`config.mk`:
```
export PLATFORM = ihp-sg13g2
export DESIGN_NAME = vga_text_writer
export DESIGN_NICKNAME = d
export VERILOG_FILES = /design/src/rtl/vga_text_pkg.sv /design/src/rtl/vga_cursor.sv /design/src/rtl/vga_text_writer.sv
export SDC_FILE = /design/constraint.sdc
export NUM_CORES = 1
export LEC_CHECK = 0
export BUFFER_PORTS_ARGS = -buffer_cell sg13g2_buf_2
export CORE_MARGIN = 24
export CORE_UTILIZATION = 55
export DETAILED_ROUTE_END_ITERATION = 8
export PLACE_DENSITY = 0.81
export SYNTH_ARGS = -nofsm -noshare
export SYNTH_HDL_FRONTEND = slang
export SYNTH_SLANG_ARGS = --single-unit
```
`constraint.sdc`:
```
create_clock -name clk_20MHz -period 1.6 [get_ports clk_20MHz]
set_input_delay 0.08 -clock clk_20MHz [delete_from_list [all_inputs] [get_ports clk_20MHz]]
set_output_delay 0.08 -clock clk_20MHz [all_outputs]
set_load 0.01 [all_outputs]
```
`src/rtl/vga_text_pkg.sv`:
```
// Shared constants, state encoding and address helper for the VGA text writer.
// Cell address is {plane, row[5:0], col[5:0]}; plane 0 = char, plane 1 = attr.
package vga_text_pkg;

  localparam int COLS_DEF = 40;
  localparam int ROWS_DEF = 30;

  localparam logic [7:0] CH_BS    = 8'h08;
  localparam logic [7:0] CH_LF    = 8'h0A;
  localparam logic [7:0] CH_FF    = 8'h0C;
  localparam logic [7:0] CH_CR    = 8'h0D;
  localparam logic [7:0] CH_SPACE = 8'h20;

  localparam int ATTR_NBLINK = 7;
  localparam int ATTR_FG_HI  = 6;
  localparam int ATTR_FG_LO  = 4;
  localparam int ATTR_BRIGHT = 3;
  localparam int ATTR_BG_HI  = 2;
  localparam int ATTR_BG_LO  = 0;

  localparam int PLANE_BIT = 12;

  typedef enum logic [2:0] {
    ST_IDLE,
    ST_PUT_CHAR,
    ST_PUT_ATTR,
    ST_CLR_ROW,
    ST_CLR_SCR
  } state_t;

  function automatic logic [12:0] cell_addr(
    input logic       plane,
    input logic [5:0] row,
    input logic [5:0] col
  );
    return {plane, row, col};
  endfunction

endpackage

```
`src/rtl/vga_cursor.sv`:
```
// Cursor column/row counters; rows wrap circularly, no scrolling.
// Strobes are mutually exclusive in practice; home has highest priority.
module vga_cursor #(
  parameter int COLS = 40,
  parameter int ROWS = 30
) (
  input  logic       clk,
  input  logic       rst_n,
  input  logic       inc,
  input  logic       dec,
  input  logic       home,
  input  logic       col_reset,
  input  logic       nl,
  output logic [5:0] col,
  output logic [5:0] row,
  output logic [5:0] row_next
);

  localparam logic [5:0] LAST_COL = 6'(COLS - 1);
  localparam logic [5:0] LAST_ROW = 6'(ROWS - 1);

  assign row_next = (row == LAST_ROW) ? 6'd0 : row + 6'd1;

  always_ff @(posedge clk or negedge rst_n) begin
    if (!rst_n) begin
      col <= '0;
      row <= '0;
    end else if (home) begin
      col <= '0;
      row <= '0;
    end else if (nl) begin
      col <= '0;
      row <= row_next;
    end else if (inc) begin
      if (col == LAST_COL) begin
        col <= '0;
        row <= row_next;
      end else begin
        col <= col + 6'd1;
      end
    end else if (dec) begin
      col <= col - 6'd1;
    end else if (col_reset) begin
      col <= '0;
    end
  end

endmodule

```
`src/rtl/vga_text_writer.sv`:
```
// Byte-stream writer into the VGA text char/attr RAM write port.
// Interprets BS/LF/FF/CR, tracks cursor and attribute, clears rows/screen.
module vga_text_writer
  import vga_text_pkg::*;
#(
  parameter int         COLS           = COLS_DEF,
  parameter int         ROWS           = ROWS_DEF,
  parameter logic [7:0] ATTR_RESET     = 8'hF0,
  parameter bit         CLEAR_ON_RESET = 1'b1
) (
  input  logic        clk_20MHz,
  input  logic        n_reset,
  input  logic [7:0]  in_data,
  input  logic        in_valid,
  output logic        in_ready,
  input  logic [7:0]  attr_in,
  input  logic        attr_we,
  output logic [7:0]  wr_data,
  output logic [12:0] wr_addr,
  output logic        wren,
  output logic [5:0]  cur_col,
  output logic [5:0]  cur_row,
  output logic        busy
);

  localparam logic [5:0] LAST_COL = 6'(COLS - 1);
  localparam logic [5:0] LAST_ROW = 6'(ROWS - 1);

  state_t     state;
  logic [7:0] attr;
  logic [7:0] snap;
  logic       adv;
  logic [5:0] clr_row;
  logic [5:0] clr_col;
  logic [5:0] row_next;

  logic accept, is_bs, is_lf, is_ff, is_cr;
  logic scr_done;

  assign accept = in_valid & in_ready;
  assign is_bs  = (in_data == CH_BS);
  assign is_lf  = (in_data == CH_LF);
  assign is_ff  = (in_data == CH_FF);
  assign is_cr  = (in_data == CH_CR);

  assign scr_done = (state == ST_CLR_SCR) && wren && wr_addr[PLANE_BIT]
                  && (clr_col == LAST_COL) && (clr_row == LAST_ROW);

  vga_cursor #(.COLS(COLS), .ROWS(ROWS)) u_cursor (
    .clk       (clk_20MHz),
    .rst_n     (n_reset),
    .inc       ((state == ST_PUT_ATTR) && adv),
    .dec       (accept && is_bs && (cur_col != 6'd0)),
    .home      (scr_done),
    .col_reset (accept && is_cr),
    .nl        (accept && is_lf),
    .col       (cur_col),
    .row       (cur_row),
    .row_next  (row_next)
  );

  always_ff @(posedge clk_20MHz or negedge n_reset) begin
    if (!n_reset) begin
      state    <= CLEAR_ON_RESET ? ST_CLR_SCR : ST_IDLE;
      busy     <= CLEAR_ON_RESET;
      in_ready <= 1'b0;
      wren     <= 1'b0;
      wr_addr  <= '0;
      wr_data  <= '0;
      attr     <= ATTR_RESET;
      snap     <= ATTR_RESET;
      adv      <= 1'b0;
      clr_row  <= '0;
      clr_col  <= '0;
    end else begin
      if (attr_we) attr <= attr_in;
      in_ready <= 1'b0;
      busy     <= 1'b1;
      unique case (state)
        ST_IDLE: begin
          wren     <= 1'b0;
          in_ready <= 1'b1;
          busy     <= 1'b0;
          if (accept) begin
            snap <= attr;
            unique case (1'b1)
              is_cr: begin
                state    <= ST_PUT_ATTR;
                adv      <= 1'b0;
                in_ready <= 1'b0;
                busy     <= 1'b1;
              end
              is_lf: begin
                state    <= ST_CLR_ROW;
                clr_row  <= row_next;
                clr_col  <= '0;
                wren     <= 1'b1;
                wr_addr  <= cell_addr(1'b0, row_next, 6'd0);
                wr_data  <= CH_SPACE;
                in_ready <= 1'b0;
                busy     <= 1'b1;
              end
              is_ff: begin
                state    <= ST_CLR_SCR;
                clr_row  <= '0;
                clr_col  <= '0;
                wren     <= 1'b1;
                wr_addr  <= cell_addr(1'b0, 6'd0, 6'd0);
                wr_data  <= CH_SPACE;
                in_ready <= 1'b0;
                busy     <= 1'b1;
              end
              is_bs: begin
                if (cur_col != 6'd0) begin
                  state    <= ST_PUT_CHAR;
                  adv      <= 1'b0;
                  wren     <= 1'b1;
                  wr_addr  <= cell_addr(1'b0, cur_row, cur_col - 6'd1);
                  wr_data  <= CH_SPACE;
                  in_ready <= 1'b0;
                  busy     <= 1'b1;
                end
              end
              default: begin
                state    <= ST_PUT_CHAR;
                adv      <= 1'b1;
                wren     <= 1'b1;
                wr_addr  <= cell_addr(1'b0, cur_row, cur_col);
                wr_data  <= in_data;
                in_ready <= 1'b0;
                busy     <= 1'b1;
              end
            endcase
          end
        end
        ST_PUT_CHAR: begin
          state   <= ST_PUT_ATTR;
          wren    <= 1'b1;
          wr_addr <= {1'b1, wr_addr[11:0]};
          wr_data <= snap;
        end
        ST_PUT_ATTR: begin
          if (adv && (cur_col == LAST_COL)) begin
            state   <= ST_CLR_ROW;
            clr_row <= row_next;
            clr_col <= '0;
            wren    <= 1'b1;
            wr_addr <= cell_addr(1'b0, row_next, 6'd0);
            wr_data <= CH_SPACE;
          end else begin
            state    <= ST_IDLE;
            wren     <= 1'b0;
            in_ready <= 1'b1;
            busy     <= 1'b0;
          end
        end
        ST_CLR_ROW: begin
          if (!wr_addr[PLANE_BIT]) begin
            wr_addr <= {1'b1, wr_addr[11:0]};
            wr_data <= snap;
          end else if (clr_col == LAST_COL) begin
            state    <= ST_IDLE;
            wren     <= 1'b0;
            in_ready <= 1'b1;
            busy     <= 1'b0;
          end else begin
            clr_col <= clr_col + 6'd1;
            wr_addr <= cell_addr(1'b0, clr_row, clr_col + 6'd1);
            wr_data <= CH_SPACE;
          end
        end
        ST_CLR_SCR: begin
          // wren low here only right after reset: emit the first cell
          if (!wren) begin
            wren    <= 1'b1;
            wr_addr <= cell_addr(1'b0, clr_row, clr_col);
            wr_data <= CH_SPACE;
          end else if (!wr_addr[PLANE_BIT]) begin
            wr_addr <= {1'b1, wr_addr[11:0]};
            wr_data <= snap;
          end else if (scr_done) begin
            state    <= ST_IDLE;
            wren     <= 1'b0;
            in_ready <= 1'b1;
            busy     <= 1'b0;
          end else if (clr_col == LAST_COL) begin
            clr_col <= '0;
            clr_row <= clr_row + 6'd1;
            wr_addr <= cell_addr(1'b0, clr_row + 6'd1, 6'd0);
            wr_data <= CH_SPACE;
          end else begin
            clr_col <= clr_col + 6'd1;
            wr_addr <= cell_addr(1'b0, clr_row, clr_col + 6'd1);
            wr_data <= CH_SPACE;
          end
        end
        default: state <= ST_IDLE;
      endcase
    end
  end

endmodule

```
Word-level counts from Yosys, hierarchy flattened
Index checks and enable logic that the tools add are counted.
{"block": "totals", "regBits": 68, "out_inout_bits": 36, "inputBits": 20}
{"block": "classes", "reduce_logical": 29, "eq_ne": 31, "n_mux": 87, "n_bitwise": 3, "addsub": 5}
{"op": "$mux W6", "count": 26}
{"op": "$mux W13", "count": 8}
{"op": "$pmux W13 S5", "count": 1}
{"op": "$mux W8", "count": 8}
{"op": "$pmux W13 S4", "count": 1}
{"op": "$pmux W8 S5", "count": 1}
{"op": "$eq A8 B4 Y1 const B", "count": 4}
{"op": "$add A6 B1 Y6 const B", "count": 4}
{"op": "$pmux W6 S4", "count": 1}
{"op": "$pmux W8 S3", "count": 1}
{"op": "$mux W1", "count": 22}
{"op": "$mux W3", "count": 7}
{"op": "$ne A2 B2 Y1 const B", "count": 10}
{"op": "$pmux W6 S3", "count": 1}
{"op": "$ne A3 B3 Y1 const B", "count": 5}
{"op": "$pmux W3 S5", "count": 1}
{"op": "$reduce_and A7 Y1", "count": 2}
{"op": "$eq A6 B5 Y1 const B", "count": 2}
{"op": "$eq A6 B6 Y1 const B", "count": 2}
{"op": "$mux W12", "count": 1}
{"op": "$pmux W3 S4", "count": 1}
{"op": "$pmux W6 S2", "count": 1}
{"op": "$logic_and A1 B1 Y1", "count": 10}
{"op": "$reduce_and A10 Y1", "count": 1}
{"op": "other kinds (25)", "count": 34}

Depth between registers and ports, before layout
Gate-level depths: netlist of the first run.
{"block": "logic_depth", "word_depth": 9, "depth_mapped": 10, "ltp_nobuf": 6}

Modules after synthesis
From an unflattened synthesis of the first run, not the netlist that was laid out.
{"block": "hier_totals", "cells_unflattened": 540, "hier_area_um2": 8240.0}
{"module": "vga_text_writer", "cells_each": 429, "area_per_inst_um2": 6659.9, "n_inst": 1}
{"module": "vga_cursor", "cells_each": 111, "area_per_inst_um2": 1580.2, "n_inst": 1}

Worst setup path after synthesis of the first run
No wires, ideal clock.
{"block": "synth_timing", "path_kind": "register to register", "from": "register u_cursor.col[2]", "to": "register wr_addr[9]", "synth_period_minus_slack_ps": 1372, "t_arrival_ps": 1250, "path_stages_with_launch": 9, "setup_ps": 122, "n_path_buf": 2, "required_ps": 1478, "setup_slack_ps": 228, "cell_sequence": "dfrbpq_1 -> buf_4 -> and3_1 -> nand3_1 -> o21ai_1 -> a21oi_2 -> nor3_2 -> buf_8 -> mux2_1"}
{"block": "synth_between", "elab_chain_cells": 4}
{"element": "start, declared", "line": "vga_cursor.sv:14", "text": "output logic [5:0] col,"}
{"element": "start signal, assigned", "line": "vga_cursor.sv:39", "text": "col <= col + 6'd1;"}
{"element": "start signal, assigned", "line": "vga_cursor.sv:42", "text": "col <= col - 6'd1;"}
{"element": "$eq A6 B6 Y1", "line": "vga_text_writer.sv:143", "text": "if (adv && (cur_col == LAST_COL)) begin"}
{"element": "$logic_and A1 B1 Y1", "line": "vga_text_writer.sv:143"}
{"element": "$ne A2 B1 Y1 (no line)"}
{"element": "$reduce_and A10 Y1 (no line) *"}
{"element": "end signal, assigned", "line": "vga_text_writer.sv:139", "text": "wr_addr <= {1'b1, wr_addr[11:0]};"}
{"element": "end signal, assigned", "line": "vga_text_writer.sv:148", "text": "wr_addr <= cell_addr(1'b0, row_next, 6'd0);"}
{"element": "end signal, assigned", "line": "vga_text_writer.sv:159", "text": "wr_addr <= {1'b1, wr_addr[11:0]};"}
{"element": "end, declared", "line": "vga_text_writer.sv:19", "text": "output logic [12:0] wr_addr,"}
Every way passes the cells marked *; elsewhere a longest branch is shown, timed or not.
A chain may end at the register's enable or synchronous reset.

Worst setup path after layout of the first run
{"block": "layout_timing", "from": "register state[2]", "to": "register snap[0]"}
{"block": "layout_between", "elab_chain_cells": 2}
{"element": "start, declared", "line": "vga_text_writer.sv:29", "text": "state_t state;"}
{"element": "start signal, assigned", "line": "vga_text_writer.sv:64", "text": "state <= CLEAR_ON_RESET ? ST_CLR_SCR : ST_IDLE;"}
{"element": "$logic_not A3 Y1", "line": "vga_text_writer.sv:79", "text": "unique case (state)"}
{"element": "$reduce_and A2 Y1 (no line)"}
{"element": "end signal, assigned", "line": "vga_text_writer.sv:85", "text": "snap <= attr;"}
{"element": "end, declared", "line": "vga_text_writer.sv:31", "text": "logic [7:0] snap;"}
Every way passes these cells.

==> results of run 1 <==
## registers in the layout, summed over array words and instances, names as in the netlist, 3 cells and up
register and cells:
snap 8, clr_col 6, state 3, wr_data 8, wr_addr 13, clr_row 6
attr 8, u_cursor.col 6, u_cursor.row 6
## critical path: stages, from the launching register on
cell and delay [ps]:
dfrbpq_1 270, nor2b_2 220, nand2b_2 110, nor2_1 230, buf_1 190, buf_2 170
mux2_1 190
## final cells by class
type                    count  area share, %
multi-input cells         414           45.5
clock buffers              17           4.02
inverters                  26           1.45
flip-flops and latches     68           34.2
clock inverters            12          0.671
repair buffers            155           14.2
## worst max-delay path by stage
stage / from / endpoint / slack [ps] / cells after the start
5_1_grt: state[0]$_DFFE_PN0P_ / wr_addr[10]$_DFFE_PN0P_ / 6 / 7
6_report: state[2]$_DFFE_PN1P_ / snap[0]$_DFFE_PN0P_ / 110 / 6
3_3_place_gp: u_cursor.col[2]$_DFFE_PN0P_ / wr_data[4]$_DFFE_PN0P_ / -40 / 6
3_5_place_dp: u_cursor.col[1]$_DFFE_PN0P_ / wr_data[7]$_DFFE_PN0P_ / -30 / 6
4_1_cts: clr_row[3]$_DFFE_PN0P_ / u_cursor.col[1]$_DFFE_PN0P_ / 40 / 7
2_1_floorplan: u_cursor.col[2]$_DFFE_PN0P_ / wr_addr[9]$_DFFE_PN0P_ / 230 / 8
## placed cells by master, fill, tap and decap left out, types with 15 or more instances in the layout
master	count
nand2_1	51
inv_1	38
and2_1	17
nand4_1	16
a22oi_1	17
buf_2	60
buf_1	82
buf_8	20
nand3_1	31
o21ai_1	66
a21oi_1	26
nor2_1	27
nand2b_1	15
mux2_1	43
dfrbpq_1	68
## layer usage
layer / vias up / part of all wire [%] / track usage [%]
Metal1: 2281 / - / -
Metal2: 2140 / 48 / 20.7
Metal3: 278 / 43 / 12.8
Metal4: 9 / 8.7 / 0.730
Metal5: - / 0.39 / 0
## what timing repair did
action,CTS,global route
endpoints found under the setup margin,8,25
setup buffers,0,10
resized for setup,1,3
pin swaps,0,3
hold buffers,9,0
hold endpoints to repair,13,0
## cells in the mapped netlist (all sizes together) (17+ instances only)
cell type | n | area share, %
buf | 51 | 8.0
inv | 26 | 1.7
nand3 | 31 | 3.3
o21ai | 66 | 7.0
nor2 | 31 | 2.8
mux2 | 43 | 9.1
nand2 | 51 | 4.3
a21oi | 29 | 3.3
dfrbpq | 68 | 39
a22oi | 17 | 2.2
and2 | 17 | 1.8
nor3 | 21 | 2.6
## stage by stage
stage	worst slack [ps]	instance area [sq um]	utilization [%]	cells
floorplan	228	8570	-	559
global placement	-38.7	9030	59.8	644
detailed placement	-32.5	9030	59.8	644
CTS	36.4	9640	63.9	682
global route	6.15	9740	64.5	692
finish	109	9740	64.5	692
## power breakdown
part           total [uW]  switching (uW)  internal, uW
registers            2260            6.89          2250
clock network        1290             510           776
logic                 105            55.0          49.8
## kinds of logic (layout without fill, tap and decap cells)
| logic type | after synthesis | in the layout | synth area share, % |
|---|---|---|---|
| flip-flops | 68 | 68 | 38.9 |
| multiplexers | 44 | 44 | 9.54 |
| AO/OA/AOI/OAI | 128 | 128 | 14.9 |
| AND/OR/NAND/NOR | 235 | 235 | 25.8 |
| XOR/XNOR | 7 | 7 | 1.19 |
| buffers and inverters | 77 | 210 | 9.65 |
==> results.sh, run 1 <==
export IMPL_min_delay_start="in_data[4]"
export IMPL_seqCellArea_sq_mm=0.00333
export IMPL_drt_wl_total_mm=18.6
export IMPL_fin_skew_ps=7.65
export IMPL_tightest_slew_ps=399
export IMPL_drt_iter0_drc=333
export IMPL_grt_setup_unrepaired="false"
export IMPL_clk_pin_slew_worst_paths_ps=30
export IMPL_crit_type="reg2reg"
export IMPL_max_slew_margin_pct=84.1
export IMPL_r2r_setup_slack_ps=110
export IMPL_maxCapViolCount=0
export IMPL_slew_viol_final=0
export IMPL_wl_metal4_mm=1.62
export IMPL_fp_dieW_um=173
export IMPL_reg2reg_depth=6
export IMPL_finalPower_uw=3650
export IMPL_setup_violations=0
export IMPL_gp_congestion=0.547
export IMPL_grt_max_degree=17
export IMPL_viasPerCell=6.80
export IMPL_ys_warnings_count=1
export IMPL_grt_pass1_vias=4546
export IMPL_p_leak_uw=0.395
export IMPL_antenna_found_initial=0
export IMPL_die_area_sq_mm=0.0299
export IMPL_finalSetupTns_ps=0
export IMPL_postRouteAntennaNets=0
export IMPL_irDropWorstVdd_mv=6.33
export IMPL_finalHoldViolCount=0
export IMPL_clk_path_buf_depth=2
export IMPL_multi_input_area_sq_mm=0.00443
export IMPL_start_util_pct=56.8
export IMPL_overflow=0
export IMPL_metal3WireLength_mm=7.97
export IMPL_synth_ff_latch_count=68
export IMPL_drv_fanout=1
export IMPL_area_delta_synth_final_pct=13.6
export IMPL_p_per_area_mw_per_mm2=375
export IMPL_nFillCells=761
export IMPL_min_path_type="in2reg"
export IMPL_ys_flop_type="dfrbpq_1"
export IMPL_crit_reg2reg_launch="state[2]$_DFFE_PN1P_"
export IMPL_portBuffers=55
export IMPL_nets=702
export IMPL_worst_path_max_fanout=8
export IMPL_wire_per_inst_um=26.9
export IMPL_num_vias=4708
export IMPL_synthDistinctLibCells=38
export IMPL_cts_sinks=68
export IMPL_antennaDiodeCount=0
export IMPL_ctsRootBufferMaster="buf_4"
export IMPL_track_usage_pct=8.33
export IMPL_cts_buffers=17
export IMPL_cts_tree="built"
export IMPL_ios=56
export IMPL_crit_path_end_kind="register"
export IMPL_min_to="wr_data[4]$_DFFE_PN0P_"
export IMPL_drcViolationCount=0
export IMPL_rows=32
export IMPL_dr_pass1_iters=4
export IMPL_hold_ws_ps=40.3
export IMPL_outcome="finished, violations left"
export IMPL_drt_metal2_wl_mm=8.99
export IMPL_start_kind="register"
export IMPL_rr_endpoint="snap[0]$_DFFE_PN0P_"
export IMPL_die_y_um=173
export IMPL_cp_arrival_ps=1710
export IMPL_fmax_mhz=671
export IMPL_dpl_hpwl_mm=14.7
export IMPL_hold_depth=4
export IMPL_synth_nets=579
export IMPL_min_period_over_period_pct=93.2
export IMPL_n_tap_cell=0
export IMPL_fin_crit_ps=1490
export IMPL_violations="max-fanout violations"
export IMPL_coreArea_sq_mm=0.0151
export IMPL_htreeDepth=4
export IMPL_netlist_instances=559
export IMPL_clk_latency_ps=340
export IMPL_grt_first_pass_wirelength_mm=29.9
export IMPL_synth_area_per_cell_sq_um=15.3
export IMPL_yosysSeqAreaShare_pct=38.9
export IMPL_synth_area_sq_mm=0.00857
export IMPL_cp_required_ps=1820
export IMPL_final_layout_size_suffix_gt1_share_pct=14.7
Power figures use the tool's default switching activity.
==> run 2: changes to the inputs <==
--- a/config.mk
+++ b/config.mk
@@ -5,11 +5,13 @@
 export SDC_FILE = /design/constraint.sdc
 export NUM_CORES = 1
 export LEC_CHECK = 0
+export ABC_AREA = 1
 export BUFFER_PORTS_ARGS = -buffer_cell sg13g2_buf_2
 export CORE_MARGIN = 24
 export CORE_UTILIZATION = 55
 export DETAILED_ROUTE_END_ITERATION = 8
-export PLACE_DENSITY = 0.81
+export PLACE_DENSITY = 0.82
+export RECOVER_POWER = 50
 export SYNTH_ARGS = -nofsm -noshare
 export SYNTH_HDL_FRONTEND = slang
 export SYNTH_SLANG_ARGS = --single-unit
==> run 2 against run 1 <==
The flow still finishes with violations (max-fanout violations). Via count down 10%. Clock-buffer cell count is the same. Flip-flop and latch count stayed put. Worst hold slack got worse by 12 ps. Die area decreased by 6.5%. Utilization up 2.3 points. Synthesized area down 8.9%. Clock skew down 2.7 ps.
==> results.sh, run 2 <==
export IMPL_grt_pass1_vias=4199
export IMPL_largest_register="wr_addr"
export IMPL_worst_path_max_fanout=8
export IMPL_gp_congestion=0.534
export IMPL_yosysMostFrequentCell="nand2_1"
export IMPL_drt_wl_total_mm=16.9
export IMPL_finalPower_uw=6240
export IMPL_area_delta_synth_final_pct=15.5
export IMPL_cp_arrival_ps=1660
export IMPL_finalSetupTns_ps=0
export IMPL_p_leak_uw=0.326
export IMPL_portBuffers=55
export IMPL_yosysSeqAreaShare_pct=42.7
export IMPL_die_area_sq_mm=0.0279
export IMPL_place_ws_ps=86.4
export IMPL_hold_ws_ps=28.7
export IMPL_n_tap_cell=0
export IMPL_tightest_slew_ps=407
export IMPL_die_y_um=167
export IMPL_fmax_mhz=685
export IMPL_synth_nets=608
export IMPL_fin_skew_ps=4.94
export IMPL_overflow=0
export IMPL_wire_per_inst_um=23.8
export IMPL_multi_input_area_sq_mm=0.00387
export IMPL_mostFrequentLayoutCells="nand2_1 (166), buf_1 (76), inv_1 (72)"
export IMPL_postPlaceCellArea_sq_mm=0.00836
export IMPL_track_usage_pct=8.29
export IMPL_seqCellArea_sq_mm=0.00333
export IMPL_crit_path_end_kind="register"
export IMPL_yosysTopAreaCell="dfrbpq_1"
export IMPL_cts_sinks=68
export IMPL_slew_viol_final=0
export IMPL_clk_path_buf_depth=2
export IMPL_ys_flop_type="dfrbpq_1"
export IMPL_dr_pass1_iters=4
export IMPL_drv_fanout=1
export IMPL_outcome="finished, violations left"
export IMPL_start_kind="input port"
export IMPL_synth_area_per_cell_sq_um=13.3
export IMPL_largest_reg_flops=13
export IMPL_num_vias=4237
export IMPL_viasPerCell=5.96
export IMPL_synth_ff_latch_count=68
export IMPL_fin_ws_ps=139
export IMPL_rows=30
export IMPL_max_slew_margin_pct=83.8
export IMPL_fin_crit_ps=1460
export IMPL_synth_area_leaders="dfrbpq_1 (43%), nand2_1 (15%), o21ai_1 (6.5%)"
export IMPL_cts_buffers=17
export IMPL_postRouteAntennaNets=0
export IMPL_crit_type="in2reg"
export IMPL_final_layout_size_suffix_gt1_share_pct=14.2
export IMPL_final_common_cell="nand2_1"
export IMPL_min_period_over_period_pct=91.3
export IMPL_maxCapViolCount=0
export IMPL_setup_violations=0
export IMPL_violations="max-fanout violations"
export IMPL_synth_top_area_share_pct=42.7
export IMPL_coreArea_sq_mm=0.0135
export IMPL_grt_max_degree=17
export IMPL_nets=721
export IMPL_min_path_type="in2reg"
export IMPL_ys_warnings_count=1
export IMPL_htreeDepth=4
export IMPL_irDropWorstVdd_mv=11.7
export IMPL_design_area_sq_mm=0.00902
export IMPL_ctsRootBufferMaster="buf_4"
export IMPL_synthDistinctLibCells=30
export IMPL_antenna_found_initial=0
export IMPL_finalHoldViolCount=0
export IMPL_nFillCells=721
export IMPL_cts_tree="built"
export IMPL_p_per_area_mw_per_mm2=692
export IMPL_synth_area_sq_mm=0.00781
export IMPL_ios=56
export IMPL_start_util_pct=57.8
export IMPL_drt_iter0_drc=307
export IMPL_yosys_top_cells_count="nand2_1 (166), dfrbpq_1 (68), inv_1 (60), o21ai_1 (56), nor2_1 (41)"
export IMPL_cp_required_ps=1800
export IMPL_clk_pin_slew_worst_paths_ps=30
export IMPL_fp_dieW_um=167
export IMPL_clk_latency_ps=330
export IMPL_grt_first_pass_wirelength_mm=27.0
export IMPL_antennaDiodeCount=0
export IMPL_netlist_instances=588
export IMPL_drcViolationCount=0
export IMPL_dpl_hpwl_mm=13.1
-- run 2: kinds of logic (layout without fill, tap and decap cells) --
kind of cell,count (synthesis),count (layout),synth area share [%]
AO/OA/AOI/OAI,97,97,11.7
AND/OR/NAND/NOR,320,320,34.1
buffers and inverters,84,207,7.85
XOR/XNOR,15,15,2.79
multiplexers,4,4,0.929
flip-flops,68,68,42.7
-- run 2: routing by layer --
metal | wire, um | track usage, % | part of all wire (%)
Metal5 | 2 | 0 | 0.012
Metal4 | 1100 | 0.634 | 6.5
Metal3 | 7040 | 12.1 | 42
Metal2 | 8760 | 21.6 | 52
-- run 2: report_power, final --
part	internal (uW)	switching [uW]
clock network	775	503
logic	689	1130
registers	2910	235
total	4370	1870
-- run 2: what timing repair did --
action | CTS | global route
hold buffers | 12 | 0
setup endpoints to repair | 0 | 19
hold endpoints to repair | 13 | 0
gates resized for setup | 0 | 1
setup buffers | 0 | 6
-- run 2: path summary, 6_finish.rpt --
kind / from / endpoint / slack [ps] / cells after the start
setup / recovery: in_data[7] / u_cursor.col[5]$_DFFE_PN0P_ / 140 / 10
hold / removal: in_data[6] / wr_data[6]$_DFFE_PN0P_ / 30 / 5
setup reg to reg: u_cursor.col[0]$_DFFE_PN0P_ / wr_addr[10]$_DFFE_PN0P_ / 140 / 9
hold reg to reg: wr_addr[11]$_DFFE_PN0P_ / wr_addr[11]$_DFFE_PN0P_ / 290 / 2
max in group asynchronous: n_reset / snap[0]$_DFFE_PN0P_ / 560 / 5
min in group asynchronous: n_reset / attr[2]$_DFFE_PN0P_ / 420 / 2
-- run 2: layout make-up --
type	count	area share (%)
multi-input cells	436	42.9
clock inverters	12	0.724
clock buffers	17	4.35
repair buffers	114	11.1
flip-flops and latches	68	36.9
inverters	64	3.98
-- run 2: metrics by stage --
step	util [%]	std cells
after CTS	66.8	705
after floorplan	-	588
after global placement	61.9	663
after detailed placement	62.0	664
after global routing	66.8	711
final	66.8	711
-- run 2: critical path, stage by stage --
cell and delay (ps):
dlygate4sd3_1 360, buf_2 80, nor2_2 80, nand3_1 150
nor3_2 160, buf_2 170, nand3b_1 210, nor2_2 160
a21oi_1 120, o21ai_1 100
==> run 3: changes to the inputs <==
--- a/config.mk
+++ b/config.mk
@@ -6,11 +6,12 @@
 export NUM_CORES = 1
 export LEC_CHECK = 0
 export ABC_AREA = 1
-export BUFFER_PORTS_ARGS = -buffer_cell sg13g2_buf_2
+export ABC_CLOCK_PERIOD_IN_PS = 1600
 export CORE_MARGIN = 24
 export CORE_UTILIZATION = 55
 export DETAILED_ROUTE_END_ITERATION = 8
-export PLACE_DENSITY = 0.82
+export DONT_BUFFER_PORTS = 1
+export PLACE_DENSITY = 0.78
 export RECOVER_POWER = 50
 export SYNTH_ARGS = -nofsm -noshare
 export SYNTH_HDL_FRONTEND = slang
==> run 3 against run 2 <==
The run still ends with max-fanout violations unresolved. Register-to-register slack got worse by 30 ps. Combinational power fell by 6%. Worst hold slack improved by 32 ps. Via count fell by 7.0%. Worst setup slack got worse by 28 ps. Sequential share of layout area rose by 1.5 points. Final area fell by 3.8%. Utilization fell by 2.5 points. Cell count fell by 8.3%. Critical endpoint is now clr_row[1]$_DFFE_PN0P_. Largest power group unchanged.
==> results.sh, run 3 (synthesis results as in run 2) <==
export IMPL_outcome="finished, violations left"
export IMPL_violations="max-fanout violations"
export IMPL_gp_congestion=0.502
export IMPL_hold_depth=4
export IMPL_die_area_sq_mm=0.0279
export IMPL_fp_dieW_um=167
export IMPL_fin_crit_ps=1490
export IMPL_cts_buffers=17
export IMPL_drv_fanout=2
export IMPL_nFillCells=722
export IMPL_viasPerCell=6.04
export IMPL_cts_tree="built"
export IMPL_wire_per_inst_um=24.5
export IMPL_drcViolationCount=0
export IMPL_p_per_area_mw_per_mm2=710
export IMPL_portBuffers=0
export IMPL_postRouteAntennaNets=0
export IMPL_tightest_slew_ps=921
export IMPL_min_delay_start="in_data[0]"
export IMPL_final_common_cell="nand2_1"
export IMPL_drt_iter0_drc=305
export IMPL_maxCapViolCount=0
export IMPL_start_kind="register"
export IMPL_min_path_type="in2reg"
export IMPL_irDropWorstVdd_mv=9.15
export IMPL_cts_sinks=68
export IMPL_overflow=0
export IMPL_ctsRootBufferMaster="buf_4"
export IMPL_min_to="state[2]$_DFFE_PN1P_"
export IMPL_clk_path_buf_depth=2
export IMPL_largest_register="wr_addr"
export IMPL_reg2reg_depth=9
export IMPL_die_y_um=167
export IMPL_cp_required_ps=1800
export IMPL_dpl_hpwl_mm=11.8
export IMPL_finalHoldViolCount=0
export IMPL_drt_wl_total_mm=16.0
export IMPL_htreeDepth=4
export IMPL_setup_violations=0
export IMPL_finalSetupTns_ps=0
export IMPL_r2r_setup_slack_ps=110
export IMPL_finalPower_uw=6160
export IMPL_grt_first_pass_wirelength_mm=25.2
export IMPL_worst_path_max_fanout=8
export IMPL_grt_pass1_vias=3940
export IMPL_final_layout_size_suffix_gt1_share_pct=12.7
export IMPL_rr_endpoint="clr_row[1]$_DFFE_PN0P_"
export IMPL_grt_max_degree=69
export IMPL_rows=30
export IMPL_min_period_over_period_pct=93.0
export IMPL_nets=662
export IMPL_antenna_found_initial=0
export IMPL_start_util_pct=57.8
export IMPL_track_usage_pct=7.77
export IMPL_n_tap_cell=0
export IMPL_crit_type="reg2reg"
export IMPL_crit_path_end_kind="register"
export IMPL_dr_pass1_iters=4
export IMPL_mostFrequentLayoutCells="nand2_1 (166), inv_1 (72), dfrbpq_1 (68)"
export IMPL_ios=56
export IMPL_fin_skew_ps=6.69
export IMPL_coreArea_sq_mm=0.0135
export IMPL_area_delta_synth_final_pct=11.1
export IMPL_max_slew_margin_pct=63.3
export IMPL_fmax_mhz=672
export IMPL_antennaDiodeCount=0
export IMPL_p_leak_uw=0.347
export IMPL_crit_reg2reg_launch="state[2]$_DFFE_PN1P_"
export IMPL_slew_viol_final=0
export IMPL_num_vias=3940
export IMPL_grt_setup_unrepaired="false"
export IMPL_cp_arrival_ps=1690
export IMPL_largest_reg_flops=13
export IMPL_clk_latency_ps=330
export IMPL_clk_pin_slew_worst_paths_ps=30
export IMPL_cp_startpoint="state[2]$_DFFE_PN1P_"
==> run 3: cell types whose count changed in the layout (fill, tap and decap cells not counted), sizes merged <==
cell / delta
buf: -70
dlygate4sd3: +11
==> run 3: final cells by class <==
class                   instances  area (sq um)  area share, %
inverters                      64           359           4.14
clock buffers                  17           392           4.52
clock inverters                12          65.3          0.753
repair buffers                 55           662           7.63
multi-input cells             436          3870           44.6
flip-flops and latches         68          3330           38.4
==> run 3: critical path: stages, from the launching register on <==
cell      delay, ps
dfrbpq_1        230
inv_1           100
nand2_2          60
buf_1           160
inv_1           190
a22oi_1         120
nor2b_1         140
nand2_2         110
buf_2           150
o21ai_1         100
==> run 3: layer usage <==
metal,wire [um],GRT usage [%],vias to the layer above,share of wire [%]
Metal1,-,-,2056,-
Metal2,8340,19.7,1745,52
Metal3,6740,12.0,134,42
Metal4,861,0.238,5,5.4
Metal5,47,0,-,0.29
==> run 3: stage by stage <==
stage | setup WS [ps] | utilization (%) | hold WS, ps | instances | area (sq um)
floorplan | 395 | - | 152 | 588 | 7810
global placement | 161 | 57.7 | 154 | 596 | 7790
detailed placement | 113 | 57.7 | 154 | 596 | 7790
CTS | 97.0 | 63.8 | -142 | 647 | 8610
global route | 3.59 | 64.3 | 58.0 | 652 | 8680
finish | 111 | 64.3 | 60.6 | 652 | 8680
==> run 3: repair_timing <==
item | 4_1_cts | 5_1_grt
endpoints found under the hold margin | 85 | 68
hold buffers | 22 | 2
setup buffers | 0 | 3
setup endpoints to repair | 0 | 15
resized for setup | 0 | 2
==> run 3: worst max path at each step <==
stage / end / slack, ps / cells past startpoint
2_1_floorplan: wr_addr[6]$_DFFE_PN0P_ / 390 / 11
3_3_place_gp: wr_addr[10]$_DFFE_PN0P_ / 160 / 8
3_5_place_dp: wr_addr[6]$_DFFE_PN0P_ / 110 / 8
4_1_cts: wr_data[1]$_DFFE_PN0P_ / 100 / 9
5_1_grt: wr_data[3]$_DFFE_PN0P_ / 4 / 8
6_report: clr_row[1]$_DFFE_PN0P_ / 110 / 9
==> run 3: report_power, final <==
| group | internal (uW) | total [uW] | switching (uW) |
|---|---|---|---|
| clock network | 775 | 1270 | 494 |
| logic | 674 | 1710 | 1040 |
| registers | 2910 | 3180 | 269 |
| total | 4360 | 6160 | 1800 |
